This run uses the IHP SG13G2 PDK with a modified .lib file. The gates' delay, capacitance and power values were changed, so the results differ from those of the original IHP SG13G2. The other PDK files (.lef, .gds, wire RC) are unchanged.

===== config.mk =====
export PLATFORM = ihp-sg13g2
export DESIGN_NAME = ledpanel_frame_writer
export DESIGN_NICKNAME = d
export VERILOG_FILES = /design/src/rtl/ledpanel_frame_writer.sv
export SDC_FILE = /design/constraint.sdc
export NUM_CORES = 1
export LEC_CHECK = 0
export BUFFER_PORTS_ARGS = -buffer_cell sg13g2_buf_4
export CORE_AREA = 18 18 113 139
export CTS_BUF_LIST = sg13g2_buf_2
export DETAILED_ROUTE_END_ITERATION = 7
export DIE_AREA = 0 0 131 157
export LIB_FILES = /design/modified/sg13g2_stdcell_typ_1p20V_25C.lib
export PLACE_DENSITY_LB_ADDON = 0.15
export SLEW_MARGIN = 20
export SYNTH_ARGS = -nofsm -noshare
export SYNTH_HDL_FRONTEND = slang
export SYNTH_SLANG_ARGS = --single-unit

===== constraint.sdc =====
create_clock -name ctrl_clk -period 1.65 [get_ports ctrl_clk]
set_input_delay 0.165 -clock ctrl_clk [delete_from_list [all_inputs] [get_ports ctrl_clk]]
set_output_delay 0.165 -clock ctrl_clk [all_outputs]
set_load 0.03 [all_outputs]

===== src/rtl/ledpanel_frame_writer.sv =====
// Streams RGB888 pixels into LED panel frame memory as {y, x} addressed writes,
// with start-of-frame sync, mid-frame resync and a whole-memory clear sweep.
module ledpanel_frame_writer #(
  parameter int CHAINED     = 1,
  parameter int INPUT_DEPTH = 6
) (
  input  logic        ctrl_clk,
  input  logic        ctrl_rst_n,
  input  logic        s_valid,
  output logic        s_ready,
  input  logic [23:0] s_data,
  input  logic        s_sof,
  input  logic        clear_req,
  output logic        ctrl_en,
  output logic [15:0] ctrl_addr,
  output logic [23:0] ctrl_wdat,
  output logic        busy,
  output logic        frame_done,
  output logic        sof_err,
  output logic [7:0]  frame_cnt
);

  localparam int W  = 64 * CHAINED;
  localparam int XW = 6 + $clog2(CHAINED);
  localparam int AW = XW + 6;
  localparam int N  = W * 64;
  localparam logic [XW-1:0] X_LAST = XW'(W - 1);
  localparam logic [AW-1:0] A_LAST = AW'(N - 1);

  typedef enum logic [1:0] {SYNC, STREAM, CLEAR} state_t;

  state_t        state, state_nxt;
  logic [XW-1:0] x, x_nxt;
  logic [5:0]    y, y_nxt;
  logic [AW-1:0] clr_cnt, clr_nxt;
  logic          accept;
  logic          wr_en_p0, clr_p0, done_p0, err_p0;
  logic [AW-1:0] addr_p0;
  logic [23:0]   dat_p0;

  // Keep the INPUT_DEPTH MSBs of each channel, right-aligned in its byte.
  function automatic logic [23:0] scale_rgb(input logic [23:0] d);
    logic [23:0] r;
    for (int i = 0; i < 3; i++) r[8*i +: 8] = d[8*i +: 8] >> (8 - INPUT_DEPTH);
    return r;
  endfunction

  assign s_ready = (state != CLEAR) && !clear_req;
  assign accept  = s_valid && s_ready;

  always_comb begin
    state_nxt = state;
    x_nxt     = x;
    y_nxt     = y;
    clr_nxt   = clr_cnt;
    wr_en_p0  = 1'b0;
    clr_p0    = 1'b0;
    done_p0   = 1'b0;
    err_p0    = 1'b0;
    addr_p0   = '0;
    dat_p0    = scale_rgb(s_data);
    case (state)
      SYNC, STREAM: begin
        if (clear_req) begin
          state_nxt = CLEAR;
          clr_nxt   = '0;
          x_nxt     = '0;
          y_nxt     = '0;
        end else if (accept && s_sof) begin
          // A start-of-frame always restarts at the origin; mid-frame it is flagged.
          wr_en_p0  = 1'b1;
          err_p0    = (state == STREAM);
          x_nxt     = XW'(1);
          y_nxt     = '0;
          state_nxt = STREAM;
        end else if (accept && state == STREAM) begin
          wr_en_p0 = 1'b1;
          addr_p0  = {y, x};
          if (x == X_LAST) begin
            x_nxt = '0;
            if (y == 6'd63) begin
              done_p0   = 1'b1;
              y_nxt     = '0;
              state_nxt = SYNC;
            end else begin
              y_nxt = y + 6'd1;
            end
          end else begin
            x_nxt = x + 1'b1;
          end
        end
      end
      CLEAR: begin
        wr_en_p0 = 1'b1;
        clr_p0   = 1'b1;
        addr_p0  = clr_cnt;
        dat_p0   = '0;
        if (clr_cnt == A_LAST) begin
          clr_nxt   = '0;
          state_nxt = SYNC;
        end else begin
          clr_nxt = clr_cnt + 1'b1;
        end
      end
      default: state_nxt = SYNC;
    endcase
  end

  always_ff @(posedge ctrl_clk or negedge ctrl_rst_n) begin
    if (!ctrl_rst_n) begin
      state   <= SYNC;
      x       <= '0;
      y       <= '0;
      clr_cnt <= '0;
    end else begin
      state   <= state_nxt;
      x       <= x_nxt;
      y       <= y_nxt;
      clr_cnt <= clr_nxt;
    end
  end

  // p0 -> p1: registered memory write port and status pulses
  always_ff @(posedge ctrl_clk or negedge ctrl_rst_n) begin
    if (!ctrl_rst_n) begin
      ctrl_en    <= 1'b0;
      ctrl_addr  <= '0;
      ctrl_wdat  <= '0;
      busy       <= 1'b0;
      frame_done <= 1'b0;
      sof_err    <= 1'b0;
      frame_cnt  <= '0;
    end else begin
      ctrl_en    <= wr_en_p0;
      busy       <= clr_p0;
      frame_done <= done_p0;
      sof_err    <= err_p0;
      if (wr_en_p0) begin
        ctrl_addr <= 16'(addr_p0);
        ctrl_wdat <= dat_p0;
      end
      if (done_p0) frame_cnt <= frame_cnt + 8'd1;
    end
  end

endmodule


===== ihp-sg13g2_excerpts/config.mk =====
# Some lines of ihp-sg13g2/config.mk
# A value set with ?= is a default, which the design's own settings replace.
export DONT_USE_CELLS += \
sg13g2_lgcp_1 \
sg13g2_sighold \
sg13g2_slgcp_1 \
sg13g2_dfrbp_2
export IO_PLACER_V ?= Metal2
export IO_PLACER_H ?= Metal3
export CORE_MARGIN ?= 17.5
export PLACE_DENSITY ?= 0.65
export MIN_ROUTING_LAYER    ?= Metal2
export MAX_ROUTING_LAYER    ?= Metal5

===== ihp-sg13g2_excerpts/tech.lef =====
# Some lines of ihp-sg13g2/lef/sg13g2_tech.lef
LAYER Metal1
  TYPE ROUTING ;
  DIRECTION HORIZONTAL ;
  PITCH 0.42 ;
  WIDTH 0.16 ;
END Metal1
LAYER Metal2
  TYPE ROUTING ;
  DIRECTION VERTICAL ;
  PITCH 0.48 ;
  WIDTH 0.20 ;
END Metal2
LAYER Metal3
  TYPE ROUTING ;
  DIRECTION HORIZONTAL ;
  PITCH 0.42 ;
  WIDTH 0.20 ;
END Metal3
LAYER Metal4
  TYPE ROUTING ;
  DIRECTION VERTICAL ;
  PITCH 0.48 ;
  WIDTH 0.20 ;
END Metal4
LAYER Metal5
  TYPE ROUTING ;
  DIRECTION HORIZONTAL ;
  PITCH 0.42 ;
  WIDTH 0.20 ;
END Metal5
# Some lines of ihp-sg13g2/lef/sg13g2_stdcell.lef
SITE CoreSite
  CLASS CORE ;
  SIZE 0.48 BY 3.78 ;
END CoreSite

===== ihp-sg13g2_excerpts/setRC.tcl =====
# Some lines of ihp-sg13g2/setRC.tcl
# kohm/um and pF/um, for estimates until the routed wires are extracted.
set_layer_rc -layer Metal2 -resistance 2.53519E-03 -capacitance 1.69121E-04
set_layer_rc -layer Metal3 -resistance 1.54329E-03 -capacitance 1.82832E-04
set_layer_rc -layer Metal4 -resistance 6.31424E-04 -capacitance 1.66454E-04
set_layer_rc -layer Metal5 -resistance 6.84051E-04 -capacitance 8.57431E-05
set_wire_rc -signal -resistance 2.07259E-03 -capacitance 1.73072E-04
set_wire_rc -clock -resistance 2.48603E-03 -capacitance 1.44812E-04

===== ihp-sg13g2_excerpts/modified/cells.lib =====
/* Modified .lib (not the original IHP SG13G2 values) */
/* An excerpt, not the whole library; the values are the modified ones that the flow read. Cells:
   for some kinds of gate, the type with the most total area after synthesis (run 1). Some cells of
   the worst setup path after synthesis (run 1) are included. Some of that path's arcs have their
   delay table, with only the index points near the path's slews and loads. Of an arc's conditions,
   only those that set its delay on the path are kept. Further tables are examples, with their first
   few index points only. Other cells, attributes and tables are omitted. */
/* /design/modified/sg13g2_stdcell_typ_1p20V_25C.lib (modified) */
library (sg13g2_stdcell_typ_1p20V_25C) {
  delay_model : table_lookup;
  capacitive_load_unit (1,pf);
  leakage_power_unit : "1pW";
  time_unit : "1ns";
  voltage_unit : "1V";
  nom_voltage : 1.2;
  power_lut_template (POWER_7x7ds1) {
    variable_1 : input_transition_time;
    variable_2 : total_output_net_capacitance;
  }
  lu_table_template (TIMING_DELAY_7x7ds1) {
    variable_1 : input_net_transition;
    variable_2 : total_output_net_capacitance;
  }
  power_lut_template (passive_POWER_7x1ds1) {
    variable_1 : input_transition_time;
  }
  cell (sg13g2_a22oi_1) {
    area : 10.8486;
    cell_leakage_power : 219.407;
    pin (Y) {
      direction : "output";
      function : "!((A1*A2)+(B1*B2))";
      max_capacitance : 0.3;
      timing () {
        related_pin : "A1";
        timing_sense : negative_unate;
        timing_type : combinational;
        cell_rise (TIMING_DELAY_7x7ds1) {
          index_1 ("0.0186, 0.0966, 0.174");
          index_2 ("0.001, 0.0234");
          values ( \
            "0.0454233, 0.155862", \
            "0.0689035, 0.183839", \
            "0.0828664, 0.207126" \
          );
        }
      }
    }
    pin (A1) {
      direction : "input";
      capacitance : 0.00338293;
    }
    pin (A2) {
      direction : "input";
      capacitance : 0.0033743;
    }
    pin (B1) {
      direction : "input";
      capacitance : 0.00331128;
    }
    pin (B2) {
      direction : "input";
      capacitance : 0.00328678;
    }
  }
  cell (sg13g2_and2_1) {
    area : 9.072;
    cell_leakage_power : 199.535;
    pin (X) {
      direction : "output";
      function : "(A*B)";
      max_capacitance : 0.3;
      timing () {
        related_pin : "A";
        timing_sense : positive_unate;
        timing_type : combinational;
        cell_rise (TIMING_DELAY_7x7ds1) {
          index_1 ("0.0186, 0.0966, 0.174");
          index_2 ("0.001, 0.0234");
          values ( \
            "0.078231, 0.159397", \
            "0.116215, 0.198529", \
            "0.141141, 0.22443" \
          );
        }
      }
    }
    pin (A) {
      direction : "input";
      capacitance : 0.00355958;
    }
    pin (B) {
      direction : "input";
      capacitance : 0.00355057;
    }
  }
  cell (sg13g2_buf_1) {
    area : 7.2576;
    cell_leakage_power : 252.626;
    pin (X) {
      direction : "output";
      function : "A";
      max_capacitance : 0.3;
    }
    pin (A) {
      direction : "input";
      capacitance : 0.00258026;
    }
  }
  cell (sg13g2_buf_4) {
    area : 14.5152;
    pin (X) {
      direction : "output";
      function : "A";
      max_capacitance : 1.2;
      timing () {
        related_pin : "A";
        timing_sense : positive_unate;
        timing_type : combinational;
        cell_rise (TIMING_DELAY_7x7ds1) {
          index_1 ("0.174, 0.3294");
          index_2 ("0.001, 0.0936, 0.156");
          values ( \
            "0.136386, 0.212481, 0.25436", \
            "0.178575, 0.259821, 0.30064" \
          );
        }
      }
    }
    pin (A) {
      direction : "input";
      capacitance : 0.00422045;
    }
  }
  cell (sg13g2_dfrbpq_1) {
    area : 48.9888;
    cell_leakage_power : 969.98;
    pin (Q) {
      direction : "output";
      function : "IQ";
      max_capacitance : 0.3;
      timing () {
        related_pin : "CLK";
        timing_sense : non_unate;
        timing_type : rising_edge;
        cell_rise (TIMING_DELAY_7x7ds1) {
          index_1 ("0.0186, 0.0966");
          index_2 ("0.0234, 0.039");
          values ( \
            "0.17946, 0.214546", \
            "0.210359, 0.245539" \
          );
        }
      }
    }
    pin (CLK) {
      direction : "input";
      capacitance : 0.00354519;
      internal_power () {
        rise_power (passive_POWER_7x1ds1) {
          index_1 ("0.0186, 0.0966");
          values ( \
            "0.0141399, 0.0136454" \
          );
        }
      }
    }
    pin (D) {
      direction : "input";
      capacitance : 0.00181711;
    }
    pin (RESET_B) {
      direction : "input";
      capacitance : 0.00651092;
    }
    ff (IQ,IQN) {
      clear : "RESET_B'";
      clocked_on : "CLK";
      next_state : "D";
    }
  }
  cell (sg13g2_inv_1) {
    area : 5.4432;
    cell_leakage_power : 161.288;
    pin (Y) {
      direction : "output";
      function : "!(A)";
      max_capacitance : 0.3;
      timing () {
        related_pin : "A";
        timing_sense : negative_unate;
        timing_type : combinational;
        cell_rise (TIMING_DELAY_7x7ds1) {
          index_1 ("0.0186, 0.0966, 0.174");
          index_2 ("0.001, 0.0234");
          values ( \
            "0.020976, 0.0865948", \
            "0.0406301, 0.129927", \
            "0.0504485, 0.164251" \
          );
        }
      }
    }
    pin (A) {
      direction : "input";
      capacitance : 0.00381371;
    }
  }
  cell (sg13g2_mux2_1) {
    area : 18.144;
    cell_leakage_power : 357.192;
    pin (X) {
      direction : "output";
      function : "(!S*A0)+(S*A1)";
      max_capacitance : 0.3;
      timing () {
        related_pin : "A0";
        timing_sense : positive_unate;
        timing_type : combinational;
        cell_rise (TIMING_DELAY_7x7ds1) {
          index_1 ("0.0186, 0.0966");
          index_2 ("0.001, 0.0234, 0.039");
          values ( \
            "0.0699862, 0.132546, 0.171869", \
            "0.101446, 0.1643, 0.203709" \
          );
        }
      }
      internal_power () {
        related_pin : "S";
        rise_power (POWER_7x7ds1) {
          index_1 ("0.0186, 0.0966, 0.174");
          index_2 ("0.001, 0.0234");
          values ( \
            "0.00789679, 0.00822791", \
            "0.00781732, 0.00813166", \
            "0.00779018, 0.00804292" \
          );
        }
      }
    }
    pin (A0) {
      direction : "input";
      capacitance : 0.00280836;
    }
    pin (A1) {
      direction : "input";
      capacitance : 0.00291346;
    }
    pin (S) {
      direction : "input";
      capacitance : 0.00510081;
    }
  }
  cell (sg13g2_nand3b_1) {
    area : 12.7008;
    pin (Y) {
      direction : "output";
      function : "!(!A_N*B*C)";
      max_capacitance : 0.3;
      timing () {
        related_pin : "C";
        timing_sense : negative_unate;
        timing_type : combinational;
        cell_fall (TIMING_DELAY_7x7ds1) {
          index_1 ("0.0186, 0.0966, 0.174");
          index_2 ("0.001, 0.0234");
          values ( \
            "0.0674629, 0.219868", \
            "0.0954483, 0.254185", \
            "0.114162, 0.283391" \
          );
        }
      }
    }
    pin (A_N) {
      direction : "input";
      capacitance : 0.00308936;
    }
    pin (B) {
      direction : "input";
      capacitance : 0.0041326;
    }
    pin (C) {
      direction : "input";
      capacitance : 0.00415588;
    }
  }
  cell (sg13g2_nand4_1) {
    area : 10.8864;
    cell_leakage_power : 158.419;
    pin (Y) {
      direction : "output";
      function : "!(A*B*C*D)";
      max_capacitance : 0.3;
      timing () {
        related_pin : "B";
        timing_sense : negative_unate;
        timing_type : combinational;
        cell_fall (TIMING_DELAY_7x7ds1) {
          index_1 ("0.0186, 0.0966");
          index_2 ("0.001, 0.0234");
          values ( \
            "0.07977, 0.279102", \
            "0.108757, 0.314972" \
          );
        }
      }
    }
    pin (A) {
      direction : "input";
      capacitance : 0.00399073;
    }
    pin (B) {
      direction : "input";
      capacitance : 0.00418437;
    }
    pin (C) {
      direction : "input";
      capacitance : 0.00421041;
    }
    pin (D) {
      direction : "input";
      capacitance : 0.00416908;
    }
  }
  cell (sg13g2_nor2_1) {
    area : 7.2576;
    cell_leakage_power : 234.674;
    pin (Y) {
      direction : "output";
      function : "!(A+B)";
      max_capacitance : 0.3;
    }
    pin (A) {
      direction : "input";
      capacitance : 0.003588;
    }
    pin (B) {
      direction : "input";
      capacitance : 0.00344449;
    }
  }
  cell (sg13g2_nor4_2) {
    area : 21.7728;
    pin (Y) {
      direction : "output";
      function : "!(A+B+C+D)";
      max_capacitance : 0.6;
      timing () {
        related_pin : "B";
        timing_sense : negative_unate;
        timing_type : combinational;
        cell_rise (TIMING_DELAY_7x7ds1) {
          index_1 ("0.174, 0.3294");
          index_2 ("0.001, 0.0468");
          values ( \
            "0.201666, 0.583633", \
            "0.232608, 0.638394" \
          );
        }
      }
    }
    pin (A) {
      direction : "input";
      capacitance : 0.00679548;
    }
    pin (B) {
      direction : "input";
      capacitance : 0.00674625;
    }
    pin (C) {
      direction : "input";
      capacitance : 0.00669303;
    }
    pin (D) {
      direction : "input";
      capacitance : 0.00653008;
    }
  }
  cell (sg13g2_o21ai_1) {
    area : 9.072;
    cell_leakage_power : 315.334;
    pin (Y) {
      direction : "output";
      function : "!((A1+A2)*B1)";
      max_capacitance : 0.3;
      timing () {
        related_pin : "A1";
        timing_sense : negative_unate;
        timing_type : combinational;
        cell_rise (TIMING_DELAY_7x7ds1) {
          index_1 ("0.0186, 0.0966, 0.174");
          index_2 ("0.001, 0.0234");
          values ( \
            "0.100262, 0.33544", \
            "0.143022, 0.384048", \
            "0.170826, 0.425647" \
          );
        }
      }
      internal_power () {
        related_pin : "B1";
        rise_power (POWER_7x7ds1) {
          index_1 ("0.0186, 0.0966");
          index_2 ("0.001, 0.0234, 0.039");
          values ( \
            "0.00141543, 0.00184466, 0.00183829", \
            "0.00128725, 0.0016474, 0.00167997" \
          );
        }
      }
    }
    pin (A1) {
      direction : "input";
      capacitance : 0.00472017;
    }
    pin (A2) {
      direction : "input";
      capacitance : 0.00467684;
    }
    pin (B1) {
      direction : "input";
      capacitance : 0.00449348;
    }
  }
  cell (sg13g2_or2_1) {
    area : 9.072;
    cell_leakage_power : 249.322;
    pin (X) {
      direction : "output";
      function : "(A+B)";
      max_capacitance : 0.3;
      timing () {
        related_pin : "A";
        timing_sense : positive_unate;
        timing_type : combinational;
        cell_rise (TIMING_DELAY_7x7ds1) {
          index_1 ("0.0186, 0.0966, 0.174");
          index_2 ("0.001, 0.0234, 0.039");
          values ( \
            "0.0479117, 0.10399, 0.140908", \
            "0.0795008, 0.136024, 0.172987", \
            "0.0998725, 0.157134, 0.194063" \
          );
        }
      }
    }
    pin (A) {
      direction : "input";
      capacitance : 0.00237;
    }
    pin (B) {
      direction : "input";
      capacitance : 0.00220524;
    }
  }
  cell (sg13g2_tielo) {
    area : 7.2576;
    cell_leakage_power : 125.53;
    pin (L_LO) {
      direction : "output";
      function : "0";
    }
  }
  cell (sg13g2_xnor2_1) {
    area : 14.5152;
    cell_leakage_power : 272.674;
    pin (Y) {
      direction : "output";
      function : "!(A^B)";
      max_capacitance : 0.3;
      timing () {
        related_pin : "B";
        timing_sense : positive_unate;
        timing_type : combinational;
        when : "A";
        cell_fall (TIMING_DELAY_7x7ds1) {
          index_1 ("0.0966, 0.174");
          index_2 ("0.001, 0.0234, 0.039");
          values ( \
            "0.160095, 0.304336, 0.402653", \
            "0.192112, 0.338135, 0.436418" \
          );
        }
      }
    }
    pin (A) {
      direction : "input";
      capacitance : 0.00635262;
    }
    pin (B) {
      direction : "input";
      capacitance : 0.00574979;
    }
  }
}

# results with the modified .lib
; ---- Yosys cells after proc, flatten, opt, wreduce, memory -nomap -nowiden
; Index checks and enable logic that the tools add are counted.
[totals]
reg_bits = 74
in_bits = 29
wordCells = 78
[classes]
n_addsub = 4
mux = 38
n_reduce_logical = 14
n_eq_ne = 11
[ops]
columns = op, n
row1 = 12-bit 2-to-1 mux, 5
row2 = 6-bit 2-to-1 mux, 9
row3 = 12-bit one-hot mux with 2 select lines, 2
row4 = 22-bit 2-to-1 mux, 1
row5 = 1-bit 2-to-1 mux, 13
row6 = 12-bit by 1-bit adder with 12-bit output (second input constant), 1
row7 = 6-bit by 1-bit adder with 6-bit output (second input constant), 2
row8 = 12-bit equality test (second input constant), 1
row9 = 6-bit equality test (second input constant), 2
row10 = 2-bit 2-to-1 mux, 6
row11 = 4-bit inequality test (second input constant), 3
row12 = 8-bit by 1-bit adder with 8-bit output (second input constant), 1
row13 = 2-bit inequality test (second input constant), 3
row14 = 3-bit nonzero test, 2
row15 = 1-bit logical AND, 4
row16 = 2-bit one-hot mux with 2 select lines, 1
row17 = 2-bit AND reduction, 2
row18 = 4-bit AND reduction, 1
row19 = 3-bit AND reduction, 1
row20 = 2-bit by 1-bit equality test with 1-bit output (second input constant), 1
row21 = 2-bit equality test (second input constant), 1
row22 = 2-bit logical NOT, 1
row23 = 1-bit one-hot mux with 2 select lines, 1
row24 = 2-bit nonzero test, 1
row25 = 2 further kinds, 2

; ---- Logic depth before layout (Yosys ltp)
; Gate-level depths: netlist (run 1).
[depth]
depth_word = 8
ltp_mapped = 7
depth_no_buf = 5

; ---- Worst setup path before layout (run 1)
; No wires, ideal clock.
[synth_timing]
kind = reg-to-reg
from = register state[0]
to = register frame_cnt[3]
path_stages_with_launch = 6
n_path_buf = 1
setup_time_ns = 0.109
required_ns = 1.541
arrival_ns = 1.161
slack_ns = 0.380
synth_period_minus_slack_ns = 1.270
path_cell_list = dfrbpq_1 -> nand3b_1 -> nor4_2 -> buf_4 -> nand4_1 -> xnor2_1
[synth_via]
elab_chain_cells = 8
elab_cells_between_ends = 12
[synth_lines]
columns = item, line_no
row1 = from (decl), 32  ; state_t state, state_nxt;
row2 = from (signal assigned), 116  ; state <= state_nxt;
row3 = 2-bit inequality test, 48  ; assign s_ready = (state != CLEAR) && !clear_req;
row4 = 1-bit logical AND, 48
row5 = 1-bit logical AND, 49  ; assign accept = s_valid && s_ready;
row6 = 1-bit logical AND, 76  ; end else if (accept && state == STREAM) begin
row7 = 1-bit 2-to-1 mux, 76
row8 = 1-bit 2-to-1 mux, 69  ; end else if (accept && s_sof) begin
row9 = 1-bit 2-to-1 mux, 64  ; if (clear_req) begin
row10 = 1-bit 2-to-1 mux *, 62  ; case (state)
row11 = to (signal assigned), 142  ; if (done_p0) frame_cnt <= frame_cnt + 8'd1;
row12 = to (decl), 20  ; output logic [7:0] frame_cnt
; Every way passes the cells marked *; elsewhere a longest branch is shown, timed or not.
; A chain may end at the register's enable or synchronous reset.

; ---- Worst setup path in the final report (run 1)
[layout_timing]
from = register state[0]
to = output s_ready
[layout_via]
elab_chain_cells = 2
[layout_lines]
columns = item, line_no
row1 = 2-bit inequality test, 48
row2 = 1-bit logical AND, 48
row3 = to (decl), 10  ; output logic s_ready,
; Every way passes these cells.

; ---- Use of the excerpt's cells after synthesis (run 1)
[synth_cell_usage]
columns = cell_type, n, total_area_um2
row1 = dfrbpq_1, 68, 3331.2
row2 = mux2_1, 21, 381.0
row3 = o21ai_1, 40, 362.9
row4 = and2_1, 31, 281.2
row5 = a22oi_1, 15, 162.7
row6 = inv_1, 23, 125.2
row7 = buf_1, 17, 123.4
row8 = nand4_1, 11, 119.8
row9 = xnor2_1, 8, 116.1
row10 = nor2_1, 7, 50.8
row11 = nor4_2, 1, 21.8
row12 = or2_1, 2, 18.1
row13 = buf_4, 1, 14.5
row14 = nand3b_1, 1, 12.7
row15 = tielo, 1, 7.3
row16 = types not in the excerpt (18), 82, 840.1
row17 = all cells, 329, 5968.8

; ---- Cell delays on the worst setup path before layout (run 1)
; No wires, ideal clock.
[synth_launch]
kind = reg-to-reg
launch_clock_arrival_ns = 0.0000
[synth_arcs]
columns = cell_type, arc, edge_in_out, in_slew_ns, output_load_pF, cell_delay_ns
row1 = dfrbpq_1, CLK->Q, rise->rise, 0.0000, 0.0234, 0.1721
row2 = nand3b_1, C->Y, rise->fall, 0.0836, 0.0198, 0.2229
row3 = nor4_2, B->Y, fall->rise, 0.2095, 0.0080, 0.2676
row4 = buf_4, A->X, rise->rise, 0.2101, 0.0412, 0.1797
row5 = nand4_1, B->Y, rise->fall, 0.0615, 0.0057, 0.1386
row6 = xnor2_1, B->Y, fall->fall, 0.1322, 0.0018, 0.1802
[synth_path_end]
arrival_ns = 1.1611
required_ns = 1.5411
slack_ns = 0.3800

# results with the modified .lib
==> results of run 1 <==
[Yosys cell counts]
master	count
nand2_1	10
buf_2	6
and4_1	6
nor3_1	4
inv_1	23
and3_1	2
nand2b_1	5
a21o_1	7
nor2_2	2
dfrbpq_1	68
xor2_1	1
or2_1	2
nand3_1	13
nand3b_1	1
inv_2	1
and2_1	31
or2_2	1
a221oi_1	2
o21ai_1	40
a22oi_1	15
nor2b_1	1
nor4_2	1
and4_2	1
buf_8	1
xnor2_1	8
buf_1	17
nor4_1	4
a21oi_1	15
mux2_1	21
tielo	1
buf_4	1
nand4_1	11
nor2_1	7
[logic make-up (layout without fill, tap and decap cells)]
kind of cell              Yosys count  in the layout  synth area share [%]
AOI/OAI and AO/OA                  79             79                 13.06
xor gates and xnor gates            9              9                 2.189
buffers and inverters              49            157                 5.836
DFF                                68             68                 55.81
muxes                              21             21                 6.384
other                               1             10                0.1216
and+or+nand+nor                   102            102                 16.60
[per-layer routing]
metal   GRT usage [%]  vias up
Metal1              -     1408
Metal2          20.96     1218
Metal3          11.65       72
Metal4         0.4726        2
Metal5              0        -
[final cells by class]
cell class / instances / area (um^2) / area share, %
Inverter: 24 / 132.5 / 1.813
Multi-Input combinational cell: 211 / 2288 / 31.31
Clock buffer: 17 / 154.2 / 2.111
Timing Repair Buffer: 104 / 1263 / 17.28
Tie cell: 10 / 72.58 / 0.9933
Sequential cell: 68 / 3331 / 45.59
Clock inverter: 12 / 65.32 / 0.8940
[through the flow]
stage	utilization [%]	std cells	power, W	setup slack [ns]
2_1_floorplan	-	338	0.004491	0.3800
3_3_place_gp	63.75	416	0.004984	0.2803
3_5_place_dp	63.75	416	0.005016	0.2683
4_1_cts	65.73	445	0.005646	0.02815
5_1_grt	65.94	446	0.005854	0.001998
6_report	65.94	446	0.005617	0.1710
[timing repair]
| action | in CTS | in global routing |
|---|---|---|
| hold endpoints to repair | 0 | 2 |
| resized for setup | 0 | 2 |
| hold buffers | 0 | 1 |
| setup endpoints to repair | 0 | 1 |
[critical path, stage by stage, from the launching register on]
cell and delay (ns):
dfrbpq_1 0.23, nand2b_2 0.18, inv_2 0.05, buf_1 0.14, buf_2 0.15, nor2_1 0.11
buf_4 0.13
[power by group through the flow]
| stage | Combinational (W) | Clock [W] | Sequential [W] |
|---|---|---|---|
| floorplan | 0.000642 | 0 | 0.00385 |
| finish | 0.00131 | 0.000658 | 0.00365 |
| CTS | 0.00132 | 0.000678 | 0.00365 |
| detailed placement | 0.00131 | 0 | 0.00370 |
| global route | 0.00143 | 0.000752 | 0.00368 |
| global placement | 0.00129 | 0 | 0.00369 |
[path summary, 6_finish.rpt]
kind,startpoint,endpoint,slack [ns],cells past startpoint
hold / removal,s_sof,sof_err$_DFF_PN0_,0.06,2
hold reg to reg,ctrl_wdat[21]$_DFFE_PN0P_,ctrl_wdat[21]$_DFFE_PN0P_,0.28,1
setup reg to reg,y[0]$_DFFE_PN0P_,frame_cnt[6]$_DFFE_PN0P_,0.25,4
max in group asynchronous,ctrl_rst_n,ctrl_wdat[19]$_DFFE_PN0P_,0.75,4
setup / recovery,state[0]$_DFFE_PN0P_,s_ready,0.17,6
min in group asynchronous,ctrl_rst_n,frame_cnt[4]$_DFFE_PN0P_,0.37,2
[registers in the layout, summed over array words and instances (netlist names)]
signal,cells
clr_cnt,12
ctrl_wdat,18
sof_err,1
busy,1
y,6
state,2
ctrl_addr,12
frame_cnt,8
x,6
ctrl_en,1
frame_done,1
==> run_results.csv, run 1 <==
group,metric,value,unit
routing,highest_layer,"Metal5",
pwr,power_frac_clock,11.7,%
yosys,ys_types,33,
run,cap_violations,0,
yosys,synth-seq-area-share,55.81,%
final_layout,layout_commonest_cell,"dfrbpq_1",
grt,grt_pass1_wl,18040,um
cts,clk_path_buf_depth,2,
yosys,synth_top_area_cell,"dfrbpq_1",
yosys,ys_ff_latch,68,
yosys,synth_area_leaders,"dfrbpq_1 (56%), mux2_1 (6.4%), o21ai_1 (6.1%)",
routing,drtIter0Drc,137,
die,die-area,0.02057,mm^2
placed_design,placed_area,0.007063,mm^2
pwr,swShare,25.25,%
final_layout,nFillCells,563,
setup_path,arrival,1.31,ns
setup_path,cp.required,1.48,ns
pwr,p_sw,0.001419,W
placed_design,gp_congestion,0.5156,
yosys,syn_avg_cell_area,18.14,um^2
cts,clk_latency,0.32,ns
routing,wirelength,11230,um
status,violations,"max-fanout violations",
pwr,vdd_ir_drop_max,0.005928,V
cts,cts_setup_buffers,0,
sta,worstMarginPinSlew,0.3344,ns
final_layout,drive_gt1_share,21.52,%
routing,wl_metal3,4803,um
die,num_tap_cells,0,
setup_path,crit_path_start_kind,"flop",
setup_path,critical_path.endpoint_type,"output pin",
setup_path,path_class,"flop to output pin",
die,core-area,0.01108,mm^2
grt,antenna_found_initial,0,
yosys,yosysWarnings,1,
pwr,seqPwrFrac,65.0,%
yosys,synth_top_area_share,55.81,%
placed_design,port_buffers,65,
sta,fin_hold_ws,0.06141,ns
die,ios,82,
sta,drv_fanout,1,
routing,firstDrtPassIters,4,
die,die_w,131,um
yosys,synthCells,329,
routing,metal4_wirelength,538,um
grt,grt_max_degree,17,
cts,h-tree-depth,4,
pwr,pwr_density_cell,768.8,mW/mm^2
worst_hold_path,hp-class,"primary input to flop",
grt,grt_usage,7.913,%
routing,drc_errors,0,
routing,drt-metal2-wl,5867,um
final_layout,antenna_cells,0,
sta,min_period_over_period,89.64,%
pwr,internal-power,0.004198,W
sta,setup_violations,0,
grt,grt_pass1_vias,2818,
pwr,p_comb_share,23.3,%
routing,viasPerCell,6.054,
cts,cts_buffers,17,
final_layout,area_delta_synth_final,22.40,%
sta,drv_slew,0,
sta,min_period,1.479,ns
pwr,leakage,593.7,nW
sta,setup-tns-final,0,ns
final_layout,final_cell_mix,"dfrbpq_1 (68), buf_4 (65), o21ai_1 (40)",
sta,fmax,0.6761,GHz
placed_design,post-dp-hpwl,8764,um
cts,clkTransAtPathRegs,0.06,ns
cts,cts.sinks,68,
final_layout,layout.nets,465,
routing,vias,2700,
die,start_util,53.87,%
die,core.rowCount,31,
routing,wl_per_cell,25.18,um
final_layout,fin_area,0.007307,mm^2
grt,grt-ovfl-total,0,
sta,finalHoldViolCount,0,
yosys,mappedNetlistArea,0.005969,mm^2
status,outcome,"finished, violations left",
cts,cts_tree,"built",
setup_path,crit_path_max_fanout,8,
sta,slew_headroom,86.66,%
routing,antenna_left,0,
sta,rsz0062_at_grt,"no",
sta,skew,0.01072,ns
cts,cts-root-buf,"buf_2",
die,die_h,157,um
No activity file was read; power rests on OpenSTA's default activity.
==> inputs of run 2 (changes only) <==
--- a/config.mk
+++ b/config.mk
@@ -5,11 +5,12 @@
 export SDC_FILE = /design/constraint.sdc
 export NUM_CORES = 1
 export LEC_CHECK = 0
+export ABC_AREA = 1
 export BUFFER_PORTS_ARGS = -buffer_cell sg13g2_buf_4
-export CORE_AREA = 18 18 113 139
+export CORE_AREA = 18 18 111 137
 export CTS_BUF_LIST = sg13g2_buf_2
 export DETAILED_ROUTE_END_ITERATION = 7
-export DIE_AREA = 0 0 131 157
+export DIE_AREA = 0 0 129 155
 export LIB_FILES = /design/modified/sg13g2_stdcell_typ_1p20V_25C.lib
 export PLACE_DENSITY_LB_ADDON = 0.15
 export SLEW_MARGIN = 20
# results with the modified .lib
==> run 2 against run 1 <==
Compared with the run above:
- fmax is 3.1% lower
- synthesized cell count is 2.7% higher
- the run still ends with max-fanout violations unresolved
- clock power hardly changed
- register-to-register slack worse by 0.13 ns
- global-route usage is 0.55 points lower
- die area is 2.8% lower
==> run_results.csv, run 2 <==
group,metric,value,unit
yosys,ys_types,24,
grt,grt_pass1_wl,16310,um
sta,skew,0.008213,ns
final_layout,area_delta_synth_final,24.24,%
routing,wl_per_cell,22.74,um
pwr,vdd_ir_drop_max,0.007209,V
cts,cts.sinks,68,
yosys,ys_ff_latch,68,
routing,vias,2609,
sta,fin_hold_ws,0.06362,ns
die,core-area,0.01086,mm^2
yosys,synth_top_area_cell,"dfrbpq_1",
final_layout,largest_reg_flops,18,
yosys,synth_area_leaders,"dfrbpq_1 (58%), nand2_1 (6.2%), a21oi_1 (5.4%)",
final_layout,final_cell_mix,"dfrbpq_1 (67), buf_4 (65), inv_1 (53)",
setup_path,rr_worst_depth,12,
die,start_util,52.88,%
final_layout,reg_top3,"ctrl_wdat (18), clr_cnt (12), ctrl_addr (12)",
routing,antenna_left,0,
die,ios,82,
worst_hold_path,hold_start,"clear_req",
cts,h-tree-depth,4,
placed_design,place_ws,0.0006768,ns
die,die_w,129,um
grt,grt-ovfl-total,0,
cts,cts-root-buf,"buf_2",
routing,viasPerCell,5.684,
sta,min_period,1.526,ns
placed_design,post-dp-hpwl,8262,um
setup_path,arrival,1.75,ns
status,outcome,"finished, violations left",
yosys,yosysWarnings,1,
yosys,yosys_most_used_dff,"dfrbpq_1",
pwr,leakage,584.4,nW
grt,grt_max_degree,17,
grt,antenna_found_initial,0,
final_layout,layout.nets,478,
routing,drtIter0Drc,126,
yosys,synth_most_common_cell,"dfrbpq_1",
setup_path,cp.required,1.87,ns
cts,cts_buffers,17,
die,die-area,0.02000,mm^2
setup_path,r2r_end,"frame_cnt[2]$_DFFE_PN0P_",
setup_path,crit_path_max_fanout,5,
routing,drc_errors,0,
status,violations,"max-fanout violations",
sta,setup_violations,0,
sta,drv_fanout,1,
cts,clk_latency,0.32,ns
final_layout,layout_commonest_cell,"dfrbpq_1",
setup_path,rrSetupSlack,0.12,ns
sta,drv_slew,0,
die,core.rowCount,31,
worst_hold_path,hp-class,"primary input to flop",
placed_design,gp_congestion,0.4894,
sta,slew_headroom,88.75,%
setup_path,max_stage_delay,0.20,ns
yosys,mappedNetlistArea,0.005741,mm^2
final_layout,antenna_cells,0,
yosys,syn_avg_cell_area,16.98,um^2
setup_path,cpMostUsedCell,"nand2_2",
placed_design,port_buffers,65,
grt,grt_usage,7.365,%
sta,fmax,0.6551,GHz
sta,min_period_over_period,92.51,%
final_layout,top_register,"ctrl_wdat",
cts,clkTransAtPathRegs,0.06,ns
routing,wirelength,10440,um
setup_path,worstPathCellList,"nand2_2 > inv_1 > nand2_2 > nor2_2 > nand2_2 > inv_2 > nand2_1 > nor2_2 > nand2_2 > inv_2 > nand3_1 > xnor2_1",
grt,grt_pass1_vias,2603,
setup_path,critical_path.endpoint_type,"flop",
yosys,synth-seq-area-share,58.04,%
setup_path,r2r-start,"x[0]$_DFFE_PN0P_",
run,cap_violations,0,
sta,setup_ws,0.1235,ns
cts,cts_tree,"built",
setup_path,critPathSlowestCell,"xnor2_1",
routing,firstDrtPassIters,4,
worst_hold_path,min_path_cells,3,
sta,finalHoldViolCount,0,
die,num_tap_cells,0,
die,die_h,155,um
worst_hold_path,holdPathEnd,"x[0]$_DFFE_PN0P_",
cts,clk_path_buf_depth,2,
sta,worstMarginPinSlew,0.2822,ns
pwr,pwr_density_cell,487.0,mW/mm^2
yosys,ys_top_cells_by_count,"dfrbpq_1 (68), nand2_1 (49), inv_1 (42)",
yosys,synth_top_area_share,58.04,%
final_layout,drive_gt1_share,22.22,%
setup_path,path_class,"flop to flop",
sta,setup-tns-final,0,ns
yosys,synthCells,338,
setup_path,crit_path_start_kind,"flop",
## run 2: cell types whose count changed after synthesis, sizes merged, moves of 5 or more
cell | previous run | this run
nand4 | 11 | 0
and4 | 7 | 0
nor4 | 5 | 0
and3 | 2 | 18
mux2 | 21 | 2
a21o | 7 | 19
o21ai | 40 | 3
or4 | 0 | 6
nor2 | 9 | 19
a21oi | 15 | 34
buf | 25 | 20
nand2 | 10 | 53
inv | 24 | 46
and2 | 31 | 2
## run 2: cells by family (layout without fill, tap and decap cells)
family,Yosys count,count (layout),synth area share (%)
AOI/OAI and AO/OA,75,75,13.64
buffers and inverters,66,178,7.049
other,1,10,0.1264
DFF,68,68,58.04
and+or+nand+nor,119,119,18.74
muxes,2,2,0.6322
xor gates and xnor gates,7,7,1.770
## run 2: final cells by class
cell class	count	area (um^2)
clock buffers	17	154.2
clock inverters	12	65.32
fillers	544	3723
inverters	46	259.5
multi-input cells	203	2019
flip-flops and latches	68	3333
tie cells	10	72.58
repair buffers	103	1228
## run 2: worst max path at each step
stage,start,to,depth (start not counted)
2_1_floorplan,state[0]$_DFFE_PN0P_,y[4]$_DFFE_PN0P_,14
3_3_place_gp,x[0]$_DFFE_PN0P_,frame_cnt[2]$_DFFE_PN0P_,12
3_5_place_dp,x[0]$_DFFE_PN0P_,frame_cnt[2]$_DFFE_PN0P_,12
4_1_cts,x[0]$_DFFE_PN0P_,frame_cnt[2]$_DFFE_PN0P_,12
5_1_grt,x[0]$_DFFE_PN0P_,frame_cnt[2]$_DFFE_PN0P_,12
6_report,x[0]$_DFFE_PN0P_,frame_cnt[2]$_DFFE_PN0P_,12
## run 2: critical path: cells and delay by family, from the launching register on
family / cells / cell delay [ns]
xor+xnor: 1 / 0.20
simple gates: 8 / 0.83
flops: 1 / 0.19
buf+inv: 3 / 0.21
## run 2: routing by layer
layer / wire, um / track usage [%]
Metal4: 474 / 0.2773
Metal3: 4554 / 11.07
Metal5: 7 / 0
Metal2: 5402 / 18.92
## run 2: power by group
group	total [W]	switching [W]	internal, W
clock network	0.000655	0.000433	0.000222
logic	0.0000827	0.0000513	0.0000313
registers	0.00274	0	0.00274
## run 2: timing repair
item,4_1_cts,5_1_grt
hold endpoints to repair,0,3
setup endpoints to repair,1,27
pin swaps,0,2
resized for setup,1,7
hold buffers,0,1
setup buffers,0,5
## run 2: stage by stage
step | cells | area (um^2) | util, % | total power, W
global route | 459 | 7132 | 65.70 | 0.003566
floorplan | 347 | 5806 | - | 0.002810
global placement | 424 | 6835 | 62.96 | 0.002866
detailed placement | 424 | 6835 | 62.96 | 0.002866
finish | 459 | 7132 | 65.70 | 0.003474
CTS | 453 | 7058 | 65.02 | 0.003489
==> inputs of run 3 (changes only) <==
--- a/config.mk
+++ b/config.mk
@@ -7,10 +7,10 @@
 export LEC_CHECK = 0
 export ABC_AREA = 1
 export BUFFER_PORTS_ARGS = -buffer_cell sg13g2_buf_4
-export CORE_AREA = 18 18 111 137
+export CORE_AREA = 18 18 115 142
 export CTS_BUF_LIST = sg13g2_buf_2
 export DETAILED_ROUTE_END_ITERATION = 7
-export DIE_AREA = 0 0 129 155
+export DIE_AREA = 0 0 133 160
 export LIB_FILES = /design/modified/sg13g2_stdcell_typ_1p20V_25C.lib
 export PLACE_DENSITY_LB_ADDON = 0.15
 export SLEW_MARGIN = 20
# results with the modified .lib
==> run 3 against run 2 <==
Compared with the run above:
- the run still ends with max-fanout violations unresolved
- clock power grew 2%
- die area rose by 6.4%
- cell count rose by 2.2%
- clock skew decreased by 0.0012 ns
- critical path depth is 4 higher
- fmax fell by 0.72%
- largest power group unchanged
- sequential share of layout area decreased by 0.61 points
- register-to-register slack about the same
- non-clock buffer count increased by 10
- combinational power increased by 3.3%
- largest cell class unchanged
==> run_results.csv, run 3 (synthesis gave the netlist of run 2 again) <==
group,metric,value,unit
status,outcome,"finished, violations left",
status,violations,"max-fanout violations",
sta,worstMarginPinSlew,0.2680,ns
setup_path,max_stage_delay,0.19,ns
die,start_util,49.19,%
final_layout,layout_commonest_cell,"dfrbpq_1",
grt,grt_pass1_wl,17420,um
sta,min_period_over_period,93.18,%
setup_path,cpMostUsedCell,"buf_1",
sta,finalHoldViolCount,0,
setup_path,arrival,1.77,ns
die,core.rowCount,32,
placed_design,place_ws,-0.005138,ns
cts,cts.sinks,68,
final_layout,final_core_util,61.92,%
setup_path,rrSetupSlack,0.11,ns
setup_path,crit_path_max_fanout,5,
setup_path,critical_path.endpoint_type,"flop",
final_layout,drive_gt1_share,22.60,%
routing,drtIter0Drc,140,
pwr,pwr_density_cell,482.5,mW/mm^2
final_layout,top_register,"ctrl_wdat",
pwr,leakage,667.6,nW
cts,h-tree-depth,4,
die,ios,82,
grt,grt_usage,7.381,%
sta,slew_headroom,89.31,%
run,cap_violations,0,
routing,wl_per_cell,23.50,um
routing,drt-metal2-wl,5946,um
cts,cts_tree,"built",
routing,highest_layer,"Metal5",
routing,metal4_wirelength,270,um
routing,wl_metal3,4792,um
setup_path,worstPathCellList,"nand2_1 > inv_1 > nand2_2 > nor2_2 > buf_1 > buf_1 > buf_1 > buf_1 > buf_1 > buf_1 > buf_1 > buf_1 > buf_1 > inv_1 > a21oi_1 > o21ai_1",
sta,fmax,0.6504,GHz
die,die_w,133,um
setup_path,path_class,"flop to flop",
sta,setup_violations,0,
final_layout,finalNonFillerCells,469,
setup_path,cp.required,1.88,ns
final_layout,antenna_cells,0,
routing,viasPerCell,5.614,
sta,setup-tns-final,0,ns
die,num_tap_cells,0,
sta,min_period,1.537,ns
setup_path,critPathTopFamily,"buffers and inverters",
setup_path,crit_path_start_kind,"flop",
routing,firstDrtPassIters,4,
grt,grt_max_degree,17,
final_layout,final_cell_mix,"dfrbpq_1 (67), buf_4 (65), inv_1 (53)",
cts,clkTransAtPathRegs,0.07,ns
routing,wirelength,11020,um
cts,cts-root-buf,"buf_2",
die,die_h,160,um
sta,setup_ws,0.1125,ns
placed_design,post-dp-hpwl,8600,um
setup_path,crit_buf_inv,11,
sta,drv_slew,0,
die,core-area,0.01167,mm^2
final_layout,layout.nets,488,
cts,clk_path_buf_depth,2,
pwr,total_power,0.003487,W
sta,drv_fanout,1,
setup_path,critPathSlowestCell,"dfrbpq_2",
grt,antenna_found_initial,0,
cts,clk_latency,0.32,ns
pwr,vdd_ir_drop_max,0.007077,V
worst_hold_path,hp-class,"primary input to flop",
placed_design,gp_congestion,0.4907,
cts,cts_buffers,17,
routing,vias,2633,
placed_design,dp.cells,427,
die,die-area,0.02128,mm^2
final_layout,largest_reg_flops,18,
grt,grt_pass1_vias,2656,
sta,skew,0.006972,ns
grt,grt-ovfl-total,0,
routing,drc_errors,0,
final_layout,reg_top3,"ctrl_wdat (18), clr_cnt (12), ctrl_addr (12)",
routing,antenna_left,0,
final_layout,area_delta_synth_final,25.89,%
placed_design,port_buffers,65,
[run 3: cell types whose count changed in the layout (fill, tap and decap cells not counted)]
cell | previous run | this run
buf_1 | 37 | 43
buf_2 | 17 | 20
dlygate4sd3_1 | 1 | 2
nand2_1 | 45 | 46
nand2_2 | 8 | 7
nor2_1 | 13 | 12
nor2_2 | 6 | 7
nor3_1 | 1 | 0
nor3_2 | 0 | 1
[run 3: per-stage QoR]
| stage | cell area [um^2] | hold WS (ns) |
|---|---|---|
| after CTS | 7089 | 0.02410 |
| after detailed placement | 6862 | 0.2497 |
| after global routing | 7227 | 0.0009576 |
| after floorplan | 5806 | 0.2360 |
| final | 7227 | 0.05419 |
| after global placement | 6862 | 0.2470 |
[run 3: path summary, 6_finish.rpt]
kind | startpoint | to | cells after the start
worst max register to register | x[0]$_DFFE_PN0P_ | x[4]$_DFFE_PN0P_ | 16
worst max-delay path | x[0]$_DFFE_PN0P_ | x[4]$_DFFE_PN0P_ | 16
worst min register to register | ctrl_wdat[9]$_DFFE_PN0P_ | ctrl_wdat[9]$_DFFE_PN0P_ | 1
worst min-delay path | clear_req | x[0]$_DFFE_PN0P_ | 3
min in group asynchronous | ctrl_rst_n | ctrl_addr[9]$_DFFE_PN0P_ | 2
max in group asynchronous | ctrl_rst_n | ctrl_wdat[4]$_DFFE_PN0P_ | 4
[run 3: area by class of cell]
| type | count | area, um^2 |
|---|---|---|
| Multi-Input combinational cell | 203 | 2027 |
| Inverter | 46 | 259.5 |
| Clock inverter | 12 | 65.32 |
| Timing Repair Buffer | 113 | 1315 |
| Clock buffer | 17 | 154.2 |
| Fill cell | 636 | 4443 |
| Tie cell | 10 | 72.58 |
| Sequential cell | 68 | 3333 |
[run 3: timing repair]
item | CTS | global route
setup buffers | 0 | 11
endpoints found under the hold margin | 0 | 5
gates resized for setup | 2 | 7
pin swaps | 1 | 3
endpoints found under the setup margin | 3 | 23
hold buffers | 0 | 2
[run 3: worst reg2reg max path, stage by stage, from the launching register on]
cell and delay (ns):
dfrbpq_2 0.19, nand2_1 0.09, inv_1 0.08, nand2_2 0.08, nor2_2 0.13, buf_1 0.10
buf_1 0.07, buf_1 0.07, buf_1 0.06, buf_1 0.07, buf_1 0.07, buf_1 0.06
buf_1 0.06, buf_1 0.07, inv_1 0.03, a21oi_1 0.10, o21ai_1 0.10
[run 3: metal layers]
layer / global-route usage [%] / vias to the layer above
Metal3: 11.36 / 57
Metal5: 0 / -
Metal4: 0.02189 / 2
Metal2: 19.02 / 1170
Metal1: - / 1404
[run 3: power by group]
| group | switching (W) | internal (W) | total [W] |
|---|---|---|---|
| Clock | 0.000445 | 0.000222 | 0.000667 |
| Sequential | 0 | 0.00273 | 0.00273 |
| Combinational | 0.0000522 | 0.0000330 | 0.0000854 |
